## config.mk

```make
export PLATFORM = ihp-sg13g2
export DESIGN_NAME = ahb_delay_pipe
export DESIGN_NICKNAME = d
export VERILOG_FILES = /design/src/rtl/ahb_delay_pipe.sv
export SDC_FILE = /design/constraint.sdc
export NUM_CORES = 1
export LEC_CHECK = 0
export CAP_MARGIN = 5
export CORE_ASPECT_RATIO = 0.9
export CORE_MARGIN = 24
export CORE_UTILIZATION = 30
export DETAILED_ROUTE_END_ITERATION = 12
export DONT_BUFFER_PORTS = 1
export PLACE_DENSITY_LB_ADDON = 0.05
export SLEW_MARGIN = 40
export SYNTH_ARGS = -nofsm -noshare
export SYNTH_HDL_FRONTEND = slang
export SYNTH_SLANG_ARGS = --single-unit
```

## constraint.sdc

```tcl
create_clock -name clk -period 1.2 [get_ports clk]
set_input_delay 0.06 -clock clk [delete_from_list [all_inputs] [get_ports clk]]
set_output_delay 0.06 -clock clk [all_outputs]
set_load 0.005 [all_outputs]
```

## src/rtl/ahb_delay_pipe.sv

```systemverilog
// ahb_delay_pipe
// Elastic delay line: WIDTH-bit beats pass through DEPTH register stages with a
// valid/ready handshake. An unstalled beat takes DEPTH edges to reach the output.
// Empty stages absorb stalls, so bubbles collapse under back-pressure.
// A flush discards every in-flight beat.
//
// Parameters:
//   WIDTH     beat width in bits (>= 1)
//   DEPTH     number of register stages (>= 1)
// Ports:
//   clk       clock, rising edge
//   reset_n   asynchronous active-low reset
//   flush     synchronous discard of all in-flight beats; blocks input that cycle
//   in_valid  upstream beat present
//   in_data   upstream beat
//   in_ready  a beat is accepted this cycle (combinational from out_ready/flush)
//   out_valid final stage holds a beat (registered)
//   out_data  final-stage beat (registered)
//   out_ready downstream accepts a beat this cycle
//   count     occupied stages; exists only when DELAY_COUNT_EN is defined
//
// Build option: define DELAY_COUNT_EN to add the count port and its counter.
module ahb_delay_pipe #(
    parameter int unsigned WIDTH = 32,
    parameter int unsigned DEPTH = 2
) (
    input  logic                       clk,
    input  logic                       reset_n,
    input  logic                       flush,
    input  logic                       in_valid,
    input  logic [WIDTH-1:0]           in_data,
    output logic                       in_ready,
    output logic                       out_valid,
    output logic [WIDTH-1:0]           out_data,
    input  logic                       out_ready
`ifdef DELAY_COUNT_EN
    ,
    output logic [$clog2(DEPTH+1)-1:0] count
`endif
);

    logic [DEPTH-1:0] v_q, v_d;
    logic [WIDTH-1:0] data_q [DEPTH];
    logic [WIDTH-1:0] data_d [DEPTH];
    logic [DEPTH-1:0] adv;

    // A stage may advance when it is empty or everything downstream moves.
    // The chain is built from the output backwards so that one out_ready
    // ripples through every full stage in the same cycle.
    always_comb begin
        logic chain;
        chain = out_ready;
        adv   = '0;
        for (int i = DEPTH - 1; i >= 0; i--) begin
            chain  = !v_q[i] || chain;
            adv[i] = chain;
        end
    end

    assign in_ready  = adv[0] && !flush;
    assign out_valid = v_q[DEPTH-1];
    assign out_data  = data_q[DEPTH-1];

    always_comb begin
        v_d    = v_q;
        data_d = data_q;
        if (flush) begin
            // Valid bits clear; data registers keep their values.
            v_d = '0;
        end else begin
            if (adv[0]) begin
                v_d[0] = in_valid && in_ready;
                if (in_valid && in_ready) begin
                    data_d[0] = in_data;
                end
            end
            for (int i = 1; i < DEPTH; i++) begin
                if (adv[i]) begin
                    v_d[i] = v_q[i-1];
                    // Loading a bubble leaves the old data in place.
                    if (v_q[i-1]) begin
                        data_d[i] = data_q[i-1];
                    end
                end
            end
        end
    end

    always_ff @(posedge clk or negedge reset_n) begin
        if (!reset_n) begin
            v_q <= '0;
            for (int i = 0; i < DEPTH; i++) begin
                data_q[i] <= '0;
            end
        end else begin
            v_q <= v_d;
            for (int i = 0; i < DEPTH; i++) begin
                data_q[i] <= data_d[i];
            end
        end
    end

`ifdef DELAY_COUNT_EN
    localparam int unsigned CW = $clog2(DEPTH + 1);

    logic [CW-1:0] count_q, count_d;
    logic          acc, del;

    assign acc = in_valid && in_ready;
    assign del = out_valid && out_ready;

    always_comb begin
        if (flush) begin
            count_d = '0;
        end else begin
            count_d = count_q + CW'(acc) - CW'(del);
        end
    end

    always_ff @(posedge clk or negedge reset_n) begin
        if (!reset_n) begin
            count_q <= '0;
        end else begin
            count_q <= count_d;
        end
    end

    assign count = count_q;
`endif

endmodule

```

-- Word level (Yosys, flattened, before mapping)
Index checks and enable logic that the tools add are counted.
- register bits after elaboration: 66
- output and inout bits: 34
- word-level logic and storage cells: 19
- muxes and demuxes: 3
- bitwise gates (word level): 1
- reduce and logical (&&, ||, !) cells: 11
- operators with widths (cell ; count):
    3-bit AND reduction ; 2
    2-bit nonzero test ; 2
    1-bit zero test ; 3
    1-bit logical AND ; 2
    1-bit logical OR ; 2
    1-bit 2-to-1 mux ; 2
    2-bit 2-to-1 mux ; 1
    1-bit inverter ; 1

-- Logic depth before layout (Yosys ltp)
Gate-level depths: netlist of the first run.
- depth after elaboration: 7
- mapped depth: 5
- mapped depth without buffers: 3

-- Least setup slack after synthesis of the first run
No wires, ideal clock.
- kind: register to register
- start: register v_q[1]
- end: register data_q[32] in the netlist's numbering
- setup time: 122 ps
- data arrival time: 706 ps
- required time: 1078 ps
- setup slack: 372 ps
- cell stages (with the launch flop): 6
- buffers on the path: 2
- period minus slack after synthesis: 828 ps
- cells stage by stage: dfrbpq_1 > nand3b_1 > nand3b_1 > buf_8 > buf_16 > mux2_1
- longest elaborated chain between the ends: 6
- RTL lines (what ; line ; source):
    from (decl) ; 42 ; logic [DEPTH-1:0] v_q, v_d;
    from (signal assigned) ; 96 ; v_q <= v_d;
    1-bit zero test * ; 55 ; chain = !v_q[i] || chain;
    1-bit logical OR * (2 in a row) ; 55 ;
    1-bit logical AND ; 60 ; assign in_ready = adv[0] && !flush;
    1-bit logical AND ; 73 ; if (in_valid && in_ready) begin
    3-bit AND reduction (no line) * ; -- ;
    to (signal, indexed assignment) ; 98 ; data_q[i] <= data_d[i];
    to (decl) ; 43 ; logic [WIDTH-1:0] data_q [DEPTH];
Mark *: on every way between the ends. The rest lies on a longest branch, timed or not.
A chain may end at the register's enable or synchronous reset.

-- Worst setup path after layout of the first run
- start: register v_q[1]
- end: register data_q[42] in the netlist's numbering
Same word-level chain as after synthesis.

==> results of run 1 <==
## flip-flops by register name, summed over array words and instances (netlist names)
name,count
data_q,32
out_data,32
v_q,2
## logic make-up after synthesis
kind of cell / Yosys count / synth area share, %
buffers and inverters: 42 / 9.839
AOI/OAI and AO/OA: 2 / 0.3658
DFF: 66 / 65.18
and+or+nand+nor: 5 / 1.134
muxes: 64 / 23.48
## layout make-up
class / count / area [µm²] / area share [%]
Clock buffer: 17 / 391.9 / 6.875
Clock inverter: 14 / 76.20 / 1.337
Inverter: 2 / 10.89 / 0.1910
Multi-Input combinational cell: 71 / 1239 / 21.74
Sequential cell: 66 / 3233 / 56.72
Timing Repair Buffer: 48 / 749.3 / 13.14
## where the power goes
| part | internal [µW] | switching, µW | total [µW] |
|---|---|---|---|
| combinational | 329 | 112 | 441 |
| sequential | 3580 | 223 | 3800 |
| clock | 1040 | 642 | 1680 |
| total | 4940 | 977 | 5920 |
## repair_timing
item                       in CTS  in global routing
hold endpoints to repair      100                 66
setup endpoints to repair       0                  0
hold buffers                   35                  2
## worst reg2reg max path, stage delays in order, from the launching register on
cell,delay [ps]
sg13g2_dfrbpq_1,210
sg13g2_nand3b_1,140
sg13g2_nand3b_1,90
sg13g2_buf_2,140
sg13g2_buf_2,180
sg13g2_mux2_1,200
## worst max-delay path by stage
stage | endpoint | slack [ps] | cells past startpoint
5_1_grt | data_q[42]$_DFFE_PN0P_ | 30 | 5
6_report | data_q[42]$_DFFE_PN0P_ | 130 | 5
4_1_cts | data_q[42]$_DFFE_PN0P_ | 100 | 5
2_1_floorplan | data_q[32]$_DFFE_PN0P_ | 370 | 5
3_3_place_gp | data_q[61]$_DFFE_PN0P_ | 160 | 5
3_5_place_dp | data_q[42]$_DFFE_PN0P_ | 130 | 5
## layout by cell type (no fill, tap or decap)
master / count
sg13g2_dfrbpq_1: 66
sg13g2_buf_1: 2
sg13g2_inv_1: 16
sg13g2_mux2_2: 2
sg13g2_a21oi_1: 2
sg13g2_dlygate4sd3_1: 36
sg13g2_nand3b_1: 3
sg13g2_nor2b_1: 1
sg13g2_buf_2: 7
sg13g2_buf_16: 1
sg13g2_mux2_1: 62
sg13g2_buf_4: 2
sg13g2_buf_8: 17
sg13g2_nand2b_1: 1
## layer usage
metal / vias up / track usage [%] / routed length, µm / share of wire (%)
Metal4: 0 / 0 / 0 / 0
Metal3: 0 / 6.395 / 3687 / 46
Metal2: 576 / 9.183 / 4295 / 54
Metal5: - / 0 / 0 / 0
Metal1: 706 / - / - / -
## through the flow
| stage | setup slack [ps] | total power, µW |
|---|---|---|
| final | 127.9 | 5921 |
| after global routing | 27.25 | 6184 |
| after CTS | 100.8 | 5971 |
| after detailed placement | 131.1 | 4195 |
| after global placement | 162.8 | 4188 |
| after floorplan | 372.5 | 4182 |
==> report_table.html, run 1 <==
<table>
<tr><th>Metric</th><th>Value</th></tr>
<tr><th colspan="2">STA</th></tr>
<tr><td>Setup violation total in the final timing report</td><td>0</td></tr>
<tr><td>Peak clock frequency supported by timing</td><td>0.9328 GHz</td></tr>
<tr><td>Fin Hold WS</td><td>68.36 ps</td></tr>
<tr><td>RSZ-0062 raised after global routing</td><td>no</td></tr>
<tr><td>Worst max-slew margin expressed relative to the limit</td><td>92.64%</td></tr>
<tr><td>Total count of hold-check failures in the final report</td><td>0</td></tr>
<tr><td>Slew Limit Fails</td><td>0</td></tr>
<tr><td>Max-fanout violation count</td><td>2</td></tr>
<tr><td>Worst Skew</td><td>2.686 ps</td></tr>
<tr><td>Final period utilization</td><td>89.34%</td></tr>
<tr><td>Least-Margin Pin Slew</td><td>184.6 ps</td></tr>
<tr><td>TNS Setup</td><td>0 ps</td></tr>
<tr><td>Final critical-path required period</td><td>1072 ps</td></tr>
<tr><th colspan="2">Synthesis</th></tr>
<tr><td>Post-synth top area cell</td><td>sg13g2_dfrbpq_1</td></tr>
<tr><td>Post-Synthesis Cells</td><td>179</td></tr>
<tr><td>Most used flip-flop cell after synthesis</td><td>sg13g2_dfrbpq_1</td></tr>
<tr><td>Synthesized area per cell</td><td>27.71 µm²</td></tr>
<tr><td>Sequential share of the synthesized area</td><td>65.18%</td></tr>
<tr><td>Area fraction of the dominant cell type after synthesis</td><td>65.18%</td></tr>
<tr><td>Synth area leaders</td><td>sg13g2_dfrbpq_1, sg13g2_mux2_1, sg13g2_buf_1</td></tr>
<tr><td>Commonest cells post-synth</td><td>sg13g2_dfrbpq_1, sg13g2_mux2_1, sg13g2_buf_1</td></tr>
<tr><td>Total nets after synthesis</td><td>216</td></tr>
<tr><td>Most common cell in the synthesized netlist</td><td>sg13g2_dfrbpq_1</td></tr>
<tr><td>Yosys warning total</td><td>1</td></tr>
<tr><td>Synthesized cell area</td><td>0.004961 mm²</td></tr>
<tr><td>Number of distinct library cell variants in the gate-level netlist after synthesis</td><td>12</td></tr>
<tr><td>Synthesis-stage register bit count</td><td>66</td></tr>
<tr><th colspan="2">Global route</th></tr>
<tr><td>Pin count of the biggest net entering global routing</td><td>67</td></tr>
<tr><td>Global-route usage over all layers</td><td>3.819%</td></tr>
<tr><td>Number of antenna violations at the first check in global routing</td><td>0</td></tr>
<tr><td>First-pass GRT wire length</td><td>12260 µm</td></tr>
<tr><td>Total congestion overflow after global routing</td><td>0</td></tr>
<tr><td>Via count of the first global-routing pass</td><td>1525</td></tr>
<tr><th colspan="2">Die</th></tr>
<tr><td>Well-Tap Cells</td><td>0</td></tr>
<tr><td>Die area</td><td>0.03120 mm²</td></tr>
<tr><td>Standard cell core area</td><td>0.01586 mm²</td></tr>
<tr><td>Number of placement rows</td><td>31</td></tr>
<tr><td>Horizontal die dimension</td><td>183.5 µm</td></tr>
<tr><td># IOs</td><td>71</td></tr>
<tr><td>Overall die height</td><td>170.0 µm</td></tr>
<tr><td>Effective utilization at floorplan</td><td>31.27%</td></tr>
<tr><th colspan="2">CTS</th></tr>
<tr><td>Number of setup buffers added after CTS</td><td>0</td></tr>
<tr><td>Clock tree from TritonCTS</td><td>done</td></tr>
<tr><td>Post-CTS clock slew at the launch and capture registers of the worst setup and hold paths</td><td>30 ps</td></tr>
<tr><td>Htree depth</td><td>4</td></tr>
<tr><td>CTS root buffer</td><td>sg13g2_buf_4</td></tr>
<tr><td>Post-cts sizing count</td><td>0</td></tr>
<tr><td>Clock latency at the later pin of the worst-skew pair</td><td>330 ps</td></tr>
<tr><td>Maximum count of clock buffers along a single path</td><td>2</td></tr>
<tr><td>Cts bufs inserted</td><td>17</td></tr>
<tr><td>Number of sinks on the clock net</td><td>66</td></tr>
<tr><th colspan="2">Min path</th></tr>
<tr><td>Hold path endpoint</td><td>data_q[51]$_DFFE_PN0P_</td></tr>
<tr><td>Hold-critical path depth</td><td>3</td></tr>
<tr><td>Class of the most critical hold timing path</td><td>in -&gt; reg</td></tr>
<tr><td>Worst min-delay path startpoint</td><td>in_valid</td></tr>
<tr><th colspan="2">Cells and area</th></tr>
<tr><td>Number of nets in the layout</td><td>243</td></tr>
<tr><td>Antenna diode count</td><td>0</td></tr>
<tr><td>Core occupancy in the finished layout</td><td>35.94%</td></tr>
<tr><td>Area growth from synthesis to final layout</td><td>14.92%</td></tr>
<tr><td>Final Cell Area</td><td>0.005701 mm²</td></tr>
<tr><td>Fraction of layout cells with a size suffix above 1</td><td>13.30%</td></tr>
<tr><td>Total of fill cells in the finished design</td><td>941</td></tr>
<tr><td>Final std cells w/o fill</td><td>218</td></tr>
<tr><th colspan="2">Critical path</th></tr>
<tr><td>Critical path start-end classification</td><td>reg -&gt; reg</td></tr>
<tr><td>Delay of the slowest cell on the worst path</td><td>210 ps</td></tr>
<tr><td>Worst Path Buf+Inv</td><td>2</td></tr>
<tr><td>Required time of the critical path</td><td>1410 ps</td></tr>
<tr><td>Worst reg2reg path depth</td><td>5</td></tr>
<tr><td>Cell family with most CP delay</td><td>buffers and inverters</td></tr>
<tr><td>Startpoint of the lowest-slack register-to-register path</td><td>v_q[1]$_DFFE_PN0P_</td></tr>
<tr><td>Endpoint of the most critical register-to-register path</td><td>data_q[42]$_DFFE_PN0P_</td></tr>
<tr><td>Type of element capturing the critical path</td><td>register</td></tr>
<tr><td>Critical Path Slowest Stage Cell</td><td>sg13g2_dfrbpq_1</td></tr>
<tr><td>Biggest fanout along the worst timing path</td><td>8</td></tr>
<tr><td>Reg2reg setup slack</td><td>130 ps</td></tr>
<tr><td>Crit path from</td><td>v_q[1]$_DFFE_PN0P_</td></tr>
<tr><td>Chain of cells forming the critical path</td><td>nand3b_1 &gt; nand3b_1 &gt; buf_2 &gt; buf_2 &gt; mux2_1</td></tr>
<tr><td>Setup crit start kind</td><td>register</td></tr>
<tr><td>Endpoint arrival time on the critical path</td><td>1280 ps</td></tr>
<tr><th colspan="2">Place</th></tr>
<tr><td>Gpl congestion</td><td>0.5095</td></tr>
<tr><td>Cell total after placement</td><td>150</td></tr>
<tr><td>Post-place instance area</td><td>0.004600 mm²</td></tr>
<tr><td>HPWL reported at the end of detailed placement</td><td>5777 µm</td></tr>
<tr><td>Buffers on Ports</td><td>0</td></tr>
<tr><th colspan="2">Detailed routing</th></tr>
<tr><td>Detailed-routing iteration count for the pre-antenna-repair pass</td><td>3</td></tr>
<tr><td>Final wirelength</td><td>7983 µm</td></tr>
<tr><td>Post-DR wirelength/cell</td><td>36.62 µm</td></tr>
<tr><td>DRC errors left</td><td>0</td></tr>
<tr><td>Antenna Violating Nets Remaining</td><td>0</td></tr>
<tr><td>Total number of vias</td><td>1282</td></tr>
<tr><td>Violation count after the first detailed-route iteration</td><td>49</td></tr>
<tr><td>Vias per cell</td><td>5.881</td></tr>
<tr><th colspan="2">Power</th></tr>
<tr><td>Peak supply drop</td><td>5146 µV</td></tr>
<tr><td>Power Dens Cells</td><td>1039 mW/mm²</td></tr>
<tr><td>Total leakage power</td><td>0.6863 µW</td></tr>
<tr><th colspan="2">Run status</th></tr>
<tr><td>Status</td><td>complete, but fails checks</td></tr>
<tr><td>Violations in the final reports</td><td>fanout limit</td></tr>
<tr><th colspan="2">Flow run</th></tr>
<tr><td>Number of max-capacitance violations reported</td><td>0</td></tr>
</table>
Power figures use the tool's default switching activity.
==> run 2, diff against run 1 <==
--- a/config.mk
+++ b/config.mk
@@ -12,6 +12,7 @@
 export DETAILED_ROUTE_END_ITERATION = 12
 export DONT_BUFFER_PORTS = 1
 export PLACE_DENSITY_LB_ADDON = 0.05
+export REMOVE_ABC_BUFFERS = 1
 export SLEW_MARGIN = 40
 export SYNTH_ARGS = -nofsm -noshare
 export SYNTH_HDL_FRONTEND = slang
==> run 2 against run 1 <==
Net effect: critical path type unchanged; clock skew up 1.1 ps; largest power group unchanged; sequential share of layout area down 0.36 points; critical path depth unchanged; core utilization up 0.23 points; the flow still finishes with violations (fanout limit); power up 0.19%; via count up 3.1%; design area up 0.64%; highest routed layer is now Metal4.
==> report_table.html, run 2 (synthesis gave the netlist of run 1 again) <==
<table>
<tr><th>Metric</th><th>Value</th></tr>
<tr><th colspan="2">Detailed routing</th></tr>
<tr><td>Antenna Violating Nets Remaining</td><td>0 (unchanged)</td></tr>
<tr><td>Final wirelength</td><td>8150 µm (was 7983 µm)</td></tr>
<tr><td>Post-DR wirelength/cell</td><td>37.21 µm (was 36.62 µm)</td></tr>
<tr><td>DRC errors left</td><td>0 (unchanged)</td></tr>
<tr><td>Routed Metal2 length</td><td>3985 µm (was 4295 µm)</td></tr>
<tr><td>Violation count after the first detailed-route iteration</td><td>35 (was 49)</td></tr>
<tr><td>Vias per cell</td><td>6.037 (was 5.881)</td></tr>
<tr><td>Metal3 Wirelength</td><td>4144 µm (was 3687 µm)</td></tr>
<tr><td>Metal4 Routed Length</td><td>21 µm (was 0 µm)</td></tr>
<tr><td>Detailed-routing iteration count for the pre-antenna-repair pass</td><td>3 (unchanged)</td></tr>
<tr><td>Total number of vias</td><td>1322 (was 1282)</td></tr>
<tr><th colspan="2">Die</th></tr>
<tr><td>Die area</td><td>0.03120 mm² (unchanged)</td></tr>
<tr><td>Overall die height</td><td>170.0 µm (unchanged)</td></tr>
<tr><td>Well-Tap Cells</td><td>0 (unchanged)</td></tr>
<tr><td>Number of placement rows</td><td>31 (unchanged)</td></tr>
<tr><td>Horizontal die dimension</td><td>183.5 µm (unchanged)</td></tr>
<tr><td>Standard cell core area</td><td>0.01586 mm² (unchanged)</td></tr>
<tr><td>Effective utilization at floorplan</td><td>31.27% (unchanged)</td></tr>
<tr><td># IOs</td><td>71 (unchanged)</td></tr>
<tr><th colspan="2">STA</th></tr>
<tr><td>RSZ-0062 raised after global routing</td><td>no (unchanged)</td></tr>
<tr><td>Max-fanout violation count</td><td>2 (unchanged)</td></tr>
<tr><td>Setup WS post-layout</td><td>97.02 ps (was 127.9 ps)</td></tr>
<tr><td>Peak clock frequency supported by timing</td><td>0.9066 GHz (was 0.9328 GHz)</td></tr>
<tr><td>Setup violation total in the final timing report</td><td>0 (unchanged)</td></tr>
<tr><td>Fin Hold WS</td><td>57.43 ps (was 68.36 ps)</td></tr>
<tr><td>TNS Setup</td><td>0 ps (unchanged)</td></tr>
<tr><td>Worst max-slew margin expressed relative to the limit</td><td>92.61% (was 92.64%)</td></tr>
<tr><td>Worst Skew</td><td>3.761 ps (was 2.686 ps)</td></tr>
<tr><td>Total count of hold-check failures in the final report</td><td>0 (unchanged)</td></tr>
<tr><td>Final period utilization</td><td>91.92% (was 89.34%)</td></tr>
<tr><td>Least-Margin Pin Slew</td><td>185.3 ps (was 184.6 ps)</td></tr>
<tr><td>Final critical-path required period</td><td>1103 ps (was 1072 ps)</td></tr>
<tr><td>Slew Limit Fails</td><td>0 (unchanged)</td></tr>
<tr><th colspan="2">Min path</th></tr>
<tr><td>Hold-critical path depth</td><td>3 (unchanged)</td></tr>
<tr><td>Hold path endpoint</td><td>data_q[39]$_DFFE_PN0P_ (was data_q[51]$_DFFE_PN0P_)</td></tr>
<tr><td>Worst min-delay path startpoint</td><td>in_valid (unchanged)</td></tr>
<tr><td>Class of the most critical hold timing path</td><td>in -&gt; reg (unchanged)</td></tr>
<tr><th colspan="2">Power</th></tr>
<tr><td>Post-layout total power</td><td>5933 µW (was 5921 µW)</td></tr>
<tr><td>Power Dens Cells</td><td>1034 mW/mm² (was 1039 mW/mm²)</td></tr>
<tr><td>Peak supply drop</td><td>3640 µV (was 5146 µV)</td></tr>
<tr><td>Total leakage power</td><td>0.6838 µW (was 0.6863 µW)</td></tr>
<tr><th colspan="2">Global route</th></tr>
<tr><td>Global-route usage over all layers</td><td>3.768% (was 3.819%)</td></tr>
<tr><td>Via count of the first global-routing pass</td><td>1578 (was 1525)</td></tr>
<tr><td>Total congestion overflow after global routing</td><td>0 (unchanged)</td></tr>
<tr><td>First-pass GRT wire length</td><td>12310 µm (was 12260 µm)</td></tr>
<tr><td>Number of antenna violations at the first check in global routing</td><td>0 (unchanged)</td></tr>
<tr><td>Pin count of the biggest net entering global routing</td><td>67 (unchanged)</td></tr>
<tr><th colspan="2">CTS</th></tr>
<tr><td>Cts bufs inserted</td><td>17 (unchanged)</td></tr>
<tr><td>Clock latency at the later pin of the worst-skew pair</td><td>330 ps (about the same)</td></tr>
<tr><td>Post-CTS clock slew at the launch and capture registers of the worst setup and hold paths</td><td>30 ps (about the same)</td></tr>
<tr><td>Htree depth</td><td>4 (unchanged)</td></tr>
<tr><td>Maximum count of clock buffers along a single path</td><td>2 (unchanged)</td></tr>
<tr><td>Number of sinks on the clock net</td><td>66 (unchanged)</td></tr>
<tr><td>Clock tree from TritonCTS</td><td>done (unchanged)</td></tr>
<tr><td>CTS root buffer</td><td>sg13g2_buf_4 (unchanged)</td></tr>
<tr><th colspan="2">Critical path</th></tr>
<tr><td>Biggest fanout along the worst timing path</td><td>8 (unchanged)</td></tr>
<tr><td>Type of element capturing the critical path</td><td>register (unchanged)</td></tr>
<tr><td>Endpoint of the most critical register-to-register path</td><td>data_q[48]$_DFFE_PN0P_ (was data_q[42]$_DFFE_PN0P_)</td></tr>
<tr><td>Worst reg2reg path depth</td><td>5 (unchanged)</td></tr>
<tr><td>Startpoint of the lowest-slack register-to-register path</td><td>v_q[1]$_DFFE_PN0P_ (unchanged)</td></tr>
<tr><td>Required time of the critical path</td><td>1410 ps (about the same)</td></tr>
<tr><td>Setup crit start kind</td><td>register (unchanged)</td></tr>
<tr><td>Endpoint arrival time on the critical path</td><td>1310 ps (was 1280 ps)</td></tr>
<tr><td>Critical path start-end classification</td><td>reg -&gt; reg (unchanged)</td></tr>
<tr><td>Reg2reg setup slack</td><td>100 ps (was 130 ps)</td></tr>
<tr><th colspan="2">Cells and area</th></tr>
<tr><td>Number of nets in the layout</td><td>244 (was 243)</td></tr>
<tr><td>Commonest non-fill, non-tap cell in the layout</td><td>sg13g2_dfrbpq_1 (unchanged)</td></tr>
<tr><td>Total of fill cells in the finished design</td><td>945 (was 941)</td></tr>
<tr><td>Antenna diode count</td><td>0 (unchanged)</td></tr>
<tr><td>Area growth from synthesis to final layout</td><td>15.65% (was 14.92%)</td></tr>
<tr><td>Highest-count cells in the layout ignoring fill and taps</td><td>sg13g2_dfrbpq_1, sg13g2_mux2_1, sg13g2_dlygate4sd3_1 (unchanged)</td></tr>
<tr><td>Fraction of layout cells with a size suffix above 1</td><td>13.24% (was 13.30%)</td></tr>
<tr><td>Core occupancy in the finished layout</td><td>36.17% (was 35.94%)</td></tr>
<tr><th colspan="2">Place</th></tr>
<tr><td>HPWL reported at the end of detailed placement</td><td>5877 µm (was 5777 µm)</td></tr>
<tr><td>Gpl congestion</td><td>0.5057 (was 0.5095)</td></tr>
<tr><td>Buffers on Ports</td><td>0 (unchanged)</td></tr>
<tr><td>Setup slack after placement</td><td>68.85 ps (was 131.1 ps)</td></tr>
<tr><th colspan="2">Run status</th></tr>
<tr><td>Violations in the final reports</td><td>fanout limit (unchanged)</td></tr>
<tr><td>Status</td><td>complete, but fails checks (unchanged)</td></tr>
<tr><th colspan="2">Flow run</th></tr>
<tr><td>Number of max-capacitance violations reported</td><td>0 (unchanged)</td></tr>
</table>
## run 2: cell count changes in the layout (fill, tap and decap cells not counted)
cell                  delta
sg13g2_buf_2             -2
sg13g2_buf_4             +1
sg13g2_buf_8             +1
sg13g2_dlygate4sd3_1     +1
## run 2: power by group
part           internal [µW]  switching (µW)  total (µW)
Combinational            334             112         446
Clock                   1040             644        1680
Sequential              3580             227        3800
Total                   4950             983        5930
## run 2: routing by layer
layer	part of all wire, %	track usage (%)
Metal3	51	6.895
Metal5	0	0
Metal2	49	8.300
Metal4	0.26	0
## run 2: area by class of cell
cell class	count	area (µm²)	share of cell area [%]
flip-flops and latches	66	3233	56.36
multi-input cells	71	1239	21.60
repair buffers	49	785.6	13.69
clock buffers	17	391.9	6.831
clock inverters	14	76.20	1.328
inverters	2	10.89	0.1898
## run 2: worst max path at each step
stage / startpoint / endpoint / slack, ps
after floorplan: v_q[1]$_DFFE_PN0P_ / data_q[48]$_DFFE_PN0P_ / -550
after global placement: v_q[1]$_DFFE_PN0P_ / out_data[9]$_DFFE_PN0P_ / 140
after detailed placement: v_q[1]$_DFFE_PN0P_ / data_q[48]$_DFFE_PN0P_ / 70
after CTS: v_q[1]$_DFFE_PN0P_ / data_q[48]$_DFFE_PN0P_ / 60
after global routing: v_q[1]$_DFFE_PN0P_ / data_q[48]$_DFFE_PN0P_ / 4
final: v_q[1]$_DFFE_PN0P_ / data_q[48]$_DFFE_PN0P_ / 100
## run 2: what timing repair did
| item | 4_1_cts | 5_1_grt |
|---|---|---|
| resized for setup | 0 | 1 |
| endpoints found under the hold margin | 100 | 66 |
| setup buffers | 0 | 1 |
| hold buffers | 36 | 2 |
| endpoints found under the setup margin | 0 | 14 |
## run 2: critical path, stage by stage (launching register included)
cell,delay [ps]
sg13g2_dfrbpq_1,230
sg13g2_nand3b_1,160
sg13g2_nand3b_1,130
sg13g2_buf_8,110
sg13g2_buf_2,150
sg13g2_mux2_2,210
## run 2: stage by stage
| step | area (µm²) | instances |
|---|---|---|
| after floorplan | 4483 | 139 |
| after global placement | 4610 | 149 |
| after detailed placement | 4610 | 149 |
| after CTS | 5666 | 216 |
| after global routing | 5737 | 219 |
| final | 5737 | 219 |
==> run 3, diff against run 2 <==
==> constraint.sdc (replaced) <==
create_clock -name clk -period 1.2 [get_ports clk]
set_input_delay 0.24 -clock clk [delete_from_list [all_inputs] [get_ports clk]]
set_output_delay 0.24 -clock clk [all_outputs]
set_load 0.005 [all_outputs]
==> run 3 against run 2 <==
Net effect: the run still ends with fanout limit unresolved; final cell count is 13% lower; via count fell by 6.4%; clock power about the same; critical path depth stayed put; clock skew down 0.94 ps; global-route usage down 0.057 points; design area down 8.8%; combinational power is 20% lower; non-clock buffer count shrank 29; clock-buffer cell count did not move; largest cell class unchanged; largest power group unchanged.
==> report_table.html, run 3 (synthesis gave the netlist of run 1 again) <==
<table>
<tr><th>Metric</th><th>Value</th></tr>
<tr><th colspan="2">Detailed routing</th></tr>
<tr><td>Final wirelength</td><td>8054 µm (was 8150 µm)</td></tr>
<tr><td>Vias per cell</td><td>6.516 (was 6.037)</td></tr>
<tr><td>Violation count after the first detailed-route iteration</td><td>29 (was 35)</td></tr>
<tr><td>Metal3 Wirelength</td><td>4268 µm (was 4144 µm)</td></tr>
<tr><td>Post-DR wirelength/cell</td><td>42.39 µm (was 37.21 µm)</td></tr>
<tr><td>DRC errors left</td><td>0 (unchanged)</td></tr>
<tr><td>Detailed-routing iteration count for the pre-antenna-repair pass</td><td>3 (unchanged)</td></tr>
<tr><td>Antenna Violating Nets Remaining</td><td>0 (unchanged)</td></tr>
<tr><td>Total number of vias</td><td>1238 (was 1322)</td></tr>
<tr><td>Metal4 Routed Length</td><td>2 µm (was 21 µm)</td></tr>
<tr><td>Routed Metal2 length</td><td>3783 µm (was 3985 µm)</td></tr>
<tr><th colspan="2">Critical path</th></tr>
<tr><td>Biggest fanout along the worst timing path</td><td>7 (was 8)</td></tr>
<tr><td>Critical Path Slowest Stage Cell</td><td>sg13g2_dfrbpq_1 (unchanged)</td></tr>
<tr><td>Cell family with most CP delay</td><td>simple AND/OR/NAND/NOR gates (unchanged)</td></tr>
<tr><td>Crit-path most repeated cell</td><td>sg13g2_nand3b_1 (unchanged)</td></tr>
<tr><td>Endpoint arrival time on the critical path</td><td>1320 ps (was 1310 ps)</td></tr>
<tr><td>Chain of cells forming the critical path</td><td>nand3b_1 &gt; nand3b_1 &gt; buf_8 &gt; buf_1 &gt; mux2_1 (was nand3b_1 &gt; nand3b_1 &gt; buf_8 &gt; buf_2 &gt; mux2_2)</td></tr>
<tr><td>Type of element capturing the critical path</td><td>register (unchanged)</td></tr>
<tr><td>Delay of the slowest cell on the worst path</td><td>220 ps (was 230 ps)</td></tr>
<tr><td>Worst Path Buf+Inv</td><td>2 (unchanged)</td></tr>
<tr><td>Critical path start-end classification</td><td>reg -&gt; reg (unchanged)</td></tr>
<tr><td>Setup crit start kind</td><td>register (unchanged)</td></tr>
<tr><td>Required time of the critical path</td><td>1420 ps (was 1410 ps)</td></tr>
<tr><th colspan="2">Cells and area</th></tr>
<tr><td>Commonest non-fill, non-tap cell in the layout</td><td>sg13g2_dfrbpq_1 (unchanged)</td></tr>
<tr><td>Antenna diode count</td><td>0 (unchanged)</td></tr>
<tr><td>Highest-count cells in the layout ignoring fill and taps</td><td>sg13g2_dfrbpq_1, sg13g2_mux2_1, sg13g2_buf_8 (was sg13g2_dfrbpq_1, sg13g2_mux2_1, sg13g2_dlygate4sd3_1)</td></tr>
<tr><td>Area growth from synthesis to final layout</td><td>5.450% (was 15.65%)</td></tr>
<tr><td>Fraction of layout cells with a size suffix above 1</td><td>13.68% (was 13.24%)</td></tr>
<tr><td>Number of nets in the layout</td><td>215 (was 244)</td></tr>
<tr><th colspan="2">STA</th></tr>
<tr><td>Final critical-path required period</td><td>1105 ps (was 1103 ps)</td></tr>
<tr><td>Total count of hold-check failures in the final report</td><td>0 (unchanged)</td></tr>
<tr><td>Worst max-slew margin expressed relative to the limit</td><td>90.46% (was 92.61%)</td></tr>
<tr><td>Max-fanout violation count</td><td>1 (was 2)</td></tr>
<tr><td>RSZ-0062 raised after global routing</td><td>no (unchanged)</td></tr>
<tr><td>Final period utilization</td><td>92.12% (was 91.92%)</td></tr>
<tr><td>TNS Setup</td><td>0 ps (unchanged)</td></tr>
<tr><td>Worst Skew</td><td>2.825 ps (was 3.761 ps)</td></tr>
<tr><td>Slew Limit Fails</td><td>0 (unchanged)</td></tr>
<tr><td>Fin Hold WS</td><td>14.75 ps (was 57.43 ps)</td></tr>
<tr><td>Setup violation total in the final timing report</td><td>0 (unchanged)</td></tr>
<tr><td>Peak clock frequency supported by timing</td><td>0.9046 GHz (was 0.9066 GHz)</td></tr>
<tr><td>Least-Margin Pin Slew</td><td>239.1 ps (was 185.3 ps)</td></tr>
<tr><th colspan="2">CTS</th></tr>
<tr><td>CTS root buffer</td><td>sg13g2_buf_4 (unchanged)</td></tr>
<tr><td>Cts bufs inserted</td><td>17 (unchanged)</td></tr>
<tr><td>Clock tree from TritonCTS</td><td>done (unchanged)</td></tr>
<tr><td>Post-CTS clock slew at the launch and capture registers of the worst setup and hold paths</td><td>30 ps (about the same)</td></tr>
<tr><td>Number of sinks on the clock net</td><td>66 (unchanged)</td></tr>
<tr><td>Clock latency at the later pin of the worst-skew pair</td><td>330 ps (about the same)</td></tr>
<tr><td>Htree depth</td><td>4 (unchanged)</td></tr>
<tr><td>Maximum count of clock buffers along a single path</td><td>2 (unchanged)</td></tr>
<tr><th colspan="2">Power</th></tr>
<tr><td>Design internal power</td><td>4896 µW (was 4948 µW)</td></tr>
<tr><td>Part of the total power dissipated in sequential elements</td><td>65.1% (was 64.1%)</td></tr>
<tr><td>Clock share of power</td><td>28.8% (was 28.4%)</td></tr>
<tr><td>Switching pwr</td><td>955.7 µW (was 983.4 µW)</td></tr>
<tr><td>Power Dens Cells</td><td>1119 mW/mm² (was 1034 mW/mm²)</td></tr>
<tr><td>Net switching fraction of the power</td><td>16.33% (was 16.58%)</td></tr>
<tr><td>Part of the power in combinational logic</td><td>6.1% (was 7.5%)</td></tr>
<tr><td>Peak supply drop</td><td>4871 µV (was 3640 µV)</td></tr>
<tr><td>Total leakage power</td><td>0.7047 µW (was 0.6838 µW)</td></tr>
<tr><td>Post-layout total power</td><td>5852 µW (was 5933 µW)</td></tr>
<tr><th colspan="2">Die</th></tr>
<tr><td>Horizontal die dimension</td><td>183.5 µm (unchanged)</td></tr>
<tr><td>Overall die height</td><td>170.0 µm (unchanged)</td></tr>
<tr><td>Standard cell core area</td><td>0.01586 mm² (unchanged)</td></tr>
<tr><td>Well-Tap Cells</td><td>0 (unchanged)</td></tr>
<tr><td># IOs</td><td>71 (unchanged)</td></tr>
<tr><td>Number of placement rows</td><td>31 (unchanged)</td></tr>
<tr><td>Die area</td><td>0.03120 mm² (unchanged)</td></tr>
<tr><td>Effective utilization at floorplan</td><td>31.27% (unchanged)</td></tr>
<tr><th colspan="2">Place</th></tr>
<tr><td>HPWL reported at the end of detailed placement</td><td>5883 µm (was 5877 µm)</td></tr>
<tr><td>Gpl congestion</td><td>0.5260 (was 0.5057)</td></tr>
<tr><td>Buffers on Ports</td><td>0 (unchanged)</td></tr>
<tr><th colspan="2">Global route</th></tr>
<tr><td>Via count of the first global-routing pass</td><td>1412 (was 1578)</td></tr>
<tr><td>Total congestion overflow after global routing</td><td>0 (unchanged)</td></tr>
<tr><td>Number of antenna violations at the first check in global routing</td><td>0 (unchanged)</td></tr>
<tr><td>Global-route usage over all layers</td><td>3.711% (was 3.768%)</td></tr>
<tr><td>First-pass GRT wire length</td><td>11640 µm (was 12310 µm)</td></tr>
<tr><td>Pin count of the biggest net entering global routing</td><td>67 (unchanged)</td></tr>
<tr><th colspan="2">Run status</th></tr>
<tr><td>Violations in the final reports</td><td>fanout limit (unchanged)</td></tr>
<tr><td>Status</td><td>complete, but fails checks (unchanged)</td></tr>
<tr><th colspan="2">Flow run</th></tr>
<tr><td>Number of max-capacitance violations reported</td><td>0 (unchanged)</td></tr>
<tr><th colspan="2">Min path</th></tr>
<tr><td>Class of the most critical hold timing path</td><td>in -&gt; async (was in -&gt; reg)</td></tr>
</table>
## run 3: changes by cell type in the layout (fill, tap and decap cells not counted), sizes merged
cell and delta:
buf -1, dlygate4sd3 -28
## run 3: cell type report
type	instances	area (µm²)
clock inverter	14	76.20
clock buffer	17	391.9
multi-input combinational	71	1239
sequential	66	3233
fill	975	10630
inverter	2	10.89
timing repair buffer	20	279.4
## run 3: worst paths after layout
path | from | endpoint | slack, ps | cells after the start
min reg2reg | v_q[0]$_DFFE_PN0P_ | v_q[1]$_DFFE_PN0P_ | 310 | 2
max reg2reg | v_q[1]$_DFFE_PN0P_ | data_q[56]$_DFFE_PN0P_ | 90 | 5
max | v_q[1]$_DFFE_PN0P_ | data_q[56]$_DFFE_PN0P_ | 90 | 5
max in group asynchronous | reset_n | data_q[58]$_DFFE_PN0P_ | 670 | 1
min in group clk | in_data[28] | data_q[60]$_DFFE_PN0P_ | 30 | 1
min | reset_n | data_q[39]$_DFFE_PN0P_ | 10 | 0
## run 3: power by group through the flow
| stage | Clock (µW) | Sequential, µW | Combinational [µW] |
|---|---|---|---|
| final | 1690 | 3810 | 357 |
| after global routing | 1830 | 3880 | 396 |
| after CTS | 1730 | 3840 | 340 |
| after detailed placement | 0 | 3860 | 342 |
| after global placement | 0 | 3870 | 332 |
| after floorplan | 0 | 3730 | 312 |
## run 3: what timing repair did
item,4_1_cts,5_1_grt
gates resized for setup,0,2
hold endpoints to repair,2,12
hold buffers,1,8
endpoints found under the setup margin,0,10
setup buffers,0,0
## run 3: per-layer routing
metal / GRT usage (%) / vias to the layer above / share of wire [%]
Metal5: 0 / - / 0
Metal4: 0 / 0 / 0.025
Metal3: 7.028 / 4 / 53
Metal2: 7.865 / 591 / 47
Metal1: - / 643 / -
## run 3: stage by stage
stage          util (%)  std cells  area (µm²)  worst slack [ps]
4_1_cts           32.11        182        5093             54.96
2_1_floorplan         -        139        4483            -632.2
6_report          32.98        190        5231             94.50
5_1_grt           32.98        190        5231             17.70
3_5_place_dp      29.06        150        4609             49.43
3_3_place_gp      29.06        150        4609             81.10
